<file path="src/rtl/skill_manager.sv">
// Skill bookkeeping stage for the ball controller and board-movement logic.
// Edge-detects the J/K/L skill keys, arbitrates one accept per tick (J > K > L),
// spends and regenerates skill points, and runs one duration timer per skill.
module skill_manager #(
    parameter int unsigned MAX_POINTS  = 3,
    parameter int unsigned REGEN_TICKS = 200,
    parameter int unsigned DUR0        = 100,
    parameter int unsigned DUR1        = 100,
    parameter int unsigned DUR2        = 60,
    parameter int unsigned SLOW_VX     = 10,
    parameter int unsigned FAST_VX     = 20
) (
    input  logic       clk,
    input  logic       rst,
    input  logic       en,
    input  logic [2:0] req,
    output logic [2:0] grant,
    output logic [2:0] active,
    output logic [1:0] skill_point,
    output logic [9:0] board_vx
);

    localparam logic [1:0]  MaxPts    = 2'(MAX_POINTS);
    localparam logic [7:0]  RegenLast = 8'(REGEN_TICKS - 1);
    localparam logic [23:0] DurVec    = {8'(DUR2), 8'(DUR1), 8'(DUR0)};
    localparam logic [9:0]  SlowVx    = 10'(SLOW_VX);
    localparam logic [9:0]  FastVx    = 10'(FAST_VX);

    logic [2:0]      req_q;
    logic [2:0]      grant_q, grant_d;
    logic [2:0]      active_q, active_d;
    logic [2:0][7:0] timer_q, timer_d;
    logic [7:0]      regen_q, regen_d;
    logic [1:0]      point_q, point_d;

    logic [2:0] rise;
    logic [2:0] cand;
    logic [2:0] sel;
    logic       accept;
    logic       wrap;

    // Rising-edge detect and fixed-priority pick of at most one skill.
    always_comb begin
        rise = req & ~req_q;
        cand = rise & ~active_q & {3{en && (point_q != 2'd0)}};
        sel  = 3'b000;
        if (cand[0]) begin
            sel = 3'b001;
        end else if (cand[1]) begin
            sel = 3'b010;
        end else if (cand[2]) begin
            sel = 3'b100;
        end
        accept  = |sel;
        grant_d = sel;
    end

    // Regen counter: runs only while enabled, wraps every REGEN_TICKS ticks.
    always_comb begin
        regen_d = 8'd0;
        wrap    = 1'b0;
        if (en) begin
            if (regen_q == RegenLast) begin
                wrap = 1'b1;
            end else begin
                regen_d = regen_q + 8'd1;
            end
        end
    end

    // Point bookkeeping; a spend and a regen on the same tick cancel out.
    always_comb begin
        point_d = point_q;
        if (accept && !wrap) begin
            point_d = point_q - 2'd1;
        end else if (wrap && !accept && (point_q < MaxPts)) begin
            point_d = point_q + 2'd1;
        end
    end

    // Per-skill duration timers; the timer reaching 1 ends the active window.
    always_comb begin
        timer_d  = timer_q;
        active_d = active_q;
        for (int i = 0; i < 3; i++) begin
            if (!en) begin
                timer_d[i]  = 8'd0;
                active_d[i] = 1'b0;
            end else if (sel[i]) begin
                timer_d[i]  = DurVec[8*i +: 8];
                active_d[i] = 1'b1;
            end else if (active_q[i]) begin
                if (timer_q[i] == 8'd1) begin
                    timer_d[i]  = 8'd0;
                    active_d[i] = 1'b0;
                end else begin
                    timer_d[i] = timer_q[i] - 8'd1;
                end
            end
        end
    end

    // Output mapping; board speed follows the registered skill-1 active bit.
    always_comb begin
        grant       = grant_q;
        active      = active_q;
        skill_point = point_q;
        board_vx    = active_q[1] ? FastVx : SlowVx;
    end

    // State registers with synchronous active-low reset.
    always_ff @(posedge clk) begin
        if (!rst) begin
            req_q    <= 3'b000;
            grant_q  <= 3'b000;
            active_q <= 3'b000;
            timer_q  <= '0;
            regen_q  <= 8'd0;
            point_q  <= 2'd0;
        end else begin
            req_q    <= req;
            grant_q  <= grant_d;
            active_q <= active_d;
            timer_q  <= timer_d;
            regen_q  <= regen_d;
            point_q  <= point_d;
        end
    end

endmodule

</file>
<file path="config.mk">
export PLATFORM = ihp-sg13g2
export DESIGN_NAME = skill_manager
export DESIGN_NICKNAME = d
export VERILOG_FILES = /design/src/rtl/skill_manager.sv
export SDC_FILE = /design/constraint.sdc
export NUM_CORES = 1
export LEC_CHECK = 0
export BUFFER_PORTS_ARGS = -buffer_cell sg13g2_buf_2
export CAP_MARGIN = 15
export CELL_PAD_IN_SITES_DETAIL_PLACEMENT = 1
export CELL_PAD_IN_SITES_GLOBAL_PLACEMENT = 1
export CORE_MARGIN = 20
export CORE_UTILIZATION = 35
export DETAILED_ROUTE_END_ITERATION = 16
export PLACE_DENSITY_LB_ADDON = 0.2
export SLEW_MARGIN = 30
export SYNTH_ARGS = -nofsm -noshare
export SYNTH_HDL_FRONTEND = slang
export SYNTH_SLANG_ARGS = --single-unit
</file>
<file path="constraint.sdc">
create_clock -name clk -period 1.44 [get_ports clk]
set_clock_uncertainty 0.05 [all_clocks]
set_input_delay 0.144 -clock clk [delete_from_list [all_inputs] [get_ports clk]]
set_output_delay 0.144 -clock clk [all_outputs]
set_load 0.1 [all_outputs]
</file>
==> results summary <==
The final count of hold timing violations was 0. After legalization and detailed placement, the total HPWL measured 4240 µm. The number of nets with antenna violations after routing came out at 0.

The starting density of the core came out at 36.8%. The total internal power is 1.89 mW. The worst setup path is of the in2reg kind. The length in cells of the worst reg-to-reg path is 6. The count of placed standard cells in the final layout, fillers left out came out at 283. Global routing consumed, on the Metal2 layer, 10.3% of the routing resources.

The power per cell area came out at 516 nW/µm². The width of the die is 143 µm. The net switching power came out at 0.340 mW. Counting instances in the post-synthesis netlist gives the leading cell types as sg13g2_dfrbpq_1 (43), sg13g2_nor2_1 (27), sg13g2_a21oi_1 (19).

The root buffer cell chosen for the clock tree is sg13g2_buf_4. In this run the worst path has a maximum fanout of 4. Dividing the final minimum period by the clock period gives 84.4%. The final core utilization is 42.9%.

The synthesized cell area is 3700 µm². The count of distinct cell types in the synthesized netlist is 28. Sorting the synthesized cells by area gives the leading types as sg13g2_dfrbpq_1 (57%), sg13g2_nor2_1 (5.3%), sg13g2_xnor2_1 (5.1%).

Registers are responsible for 72.8% of the overall power. Setup violations remaining at the end of the flow were counted as 0. The top flip-flop cell by instance count after synthesis is sg13g2_dfrbpq_1. The area growth from synthesis to layout came out at 16.7%.

The first routing iteration left 44 violations. Global routing used 6.68% of the available Metal3 tracks. The run finished with clean final reports.

Global routing used 0% of the available Metal4 tracks. The summed negative setup slack over all endpoints came out at 0 ps. The total number of vias is 1423.

The worst setup path is captured at a register. The fmax came out at 0.823 GHz. The depth of the worst hold-timing path is 2. The worst endpoint data arrival time came out at 1260 ps. At the later pin of the worst-skew pair, clock insertion delay measures 230 ps. The all-layer global routing usage is 4.15%. The number of antenna violations at the first check in global routing came out at 0. Synthesis produced 211 cells. The final-stage net count is 284. The reg2reg setup slack came out at 240 ps.

The mean number of vias per cell came out at 5.03. The proportion of power drawn by combinational gates came out at 3.4%. The total clock buffers created by CTS is 9. After global routing, the most crowded layer is Metal2. The final layout contains routed wiring with a total length of 5560 µm.

The final-layout worst hold slack came out at 27.8 ps. The port buffer count is 17. After global routing the overflow that remains totals 0. The most repeated cell in the gate-level netlist after synthesis is sg13g2_dfrbpq_1. The routed wirelength normalized by instance count came out at 19.6 µm. The leakage component of the power came out at 348 nW. The flip-flop and latch count after synthesis is 43. The number of global-route vias before repair came out at 1620. The number of synthesis warnings came out at 1.

Once placement completed, the tool counted placed cells totaling 266. The required time of the critical path came out at 1480 ps. The count of final max-slew check failures came out at 0. The first global-routing pass estimated 9350 µm of wire. Measured against its own limit, the worst slew margin works out to 89.6%. The CTS sink count came out at 43. IR analysis of the VDD net gives a maximum drop of 5.10 mV. The antenna diode count is 0.

The fraction of layout cells with a size suffix above 1 came out at 12.4%. The total power consumption of the routed design came out at 2.23 mW. The pin count of the biggest net entering global routing came out at 9. In this run the deepest clock path goes through 2 buffers.

After synthesis, flip-flops and latches occupy 57.0% of the total area. During tapcell insertion the tool placed 0 well taps. For this run, design rule violations remaining after detail routing come to 0.

STA classifies the critical path startpoint as a primary input. The slew of the pin with the lowest slew margin is 261 ps. The clock period minus worst slack is 1220 ps. Setup repair after global routing left no endpoint under its margin.

The number of max-cap violations is 0. After clock tree synthesis, the clock-pin slew on the worst setup and hold paths is 40 ps. The total die area is 20400 µm². From bottom edge to top edge, the die measures 143 µm. The number of setup buffers added after CTS is 0. The number of placement rows is 26. The post-cts repair resize count came out at 0. sg13g2_dfrbpq_1 takes more of the synthesized area than any other cell. The count of TritonRoute iterations in the first routing pass came out at 4. Summed over its instances, the top area cell type makes up 57.0% of the synthesized netlist area. The core area is 10000 µm². The worst hold path belongs to the class in2reg. The power share of the clock group came out at 23.9%. The number of levels the H-tree was split into came out at 3.

The net switching share of the total power is 15.3%. The number of primary I/O pins is 24. At the end of routability-driven placement, the weighted congestion stood at 0.463. The number of max-fanout violations in the final report came out at 0.

The clock tree from TritonCTS is built. The average cell area after synthesis came out at 17.5 µm².
## path summary, 6_finish.rpt
kind / from / endpoint
setup / recovery: req[1] / skill_point[0]
hold / removal: req[0] / req_q[0]
setup reg to reg: regen_q[5] / skill_point[0]
hold reg to reg: timer_q[17] / timer_q[17]
## per-layer routing
metal / vias up / wire length (µm)
Metal5: - / 0
Metal4: 0 / 0
Metal3: 0 / 2520
Metal2: 616 / 3040
Metal1: 807 / -
## cells by family (layout without fill, tap and decap cells)
logic type | count (synthesis) | count (layout) | share of synthesized area, %
buf+inv | 22 | 47 | 4.32
mux | 1 | 1 | 0.491
compound gates | 30 | 30 | 7.51
flops | 43 | 43 | 57.0
simple gates | 92 | 92 | 22.1
other cells | 2 | 49 | 0.393
xor+xnor | 21 | 21 | 8.24
## timing repair
| item | in CTS | in global routing |
|---|---|---|
| endpoints found under the hold margin | 0 | 1 |
| endpoints found under the setup margin | 0 | 0 |
| hold buffers | 0 | 1 |
## flip-flops by register name (all words and copies together) (netlist names)
name	flops
active	3
req_q	3
skill_point	2
regen_q	8
timer_q	24
grant	3
## layout make-up
class	instances	area, µm²
Fill cell	704	5730
Inverter	8	49.0
Sequential cell	43	2110
Multi-Input combinational cell	144	1420
Clock buffer	11	145
Tie cell	49	356
Timing Repair Buffer	23	209
Clock inverter	5	27.2
## worst max-delay path: stages
cell and delay, ps:
sg13g2_dlygate4sd3_1 350, sg13g2_buf_2 80, sg13g2_nand3_1 140, sg13g2_nand3_1 80, sg13g2_nor2b_2 160, sg13g2_mux2_1 190, sg13g2_nor4_2 120
## cells in the final DEF (no fill, tap or decap), types with 9 or more instances in the layout
cell / Yosys / final
sg13g2_inv_1: 8 / 12
sg13g2_buf_2: 0 / 18
sg13g2_nand2_1: 9 / 9
sg13g2_dfrbpq_1: 43 / 40
sg13g2_nor2b_1: 11 / 11
sg13g2_a21oi_1: 19 / 19
sg13g2_o21ai_1: 10 / 10
sg13g2_xnor2_1: 13 / 13
sg13g2_buf_4: 2 / 9
sg13g2_tiehi: 1 / 43
sg13g2_nor2_1: 27 / 27
sg13g2_nand2b_1: 11 / 11
## power by group through the flow
stage          Clock (mW)  Sequential, mW  Combinational [mW]
2_1_floorplan           0            1.64              0.0612
3_3_place_gp            0            1.64              0.0720
3_5_place_dp            0            1.64              0.0721
4_1_cts             0.564            1.62              0.0723
5_1_grt             0.609            1.62              0.0840
6_report            0.531            1.62              0.0753
## through the flow
step	worst slack (ps)	cell area [µm²]
floorplan	21.5	4050
global placement	292	4130
detailed placement	239	4130
CTS	232	4300
global route	137	4310
finish	225	4310
Note: power is estimated with default switching activity, not from simulation.
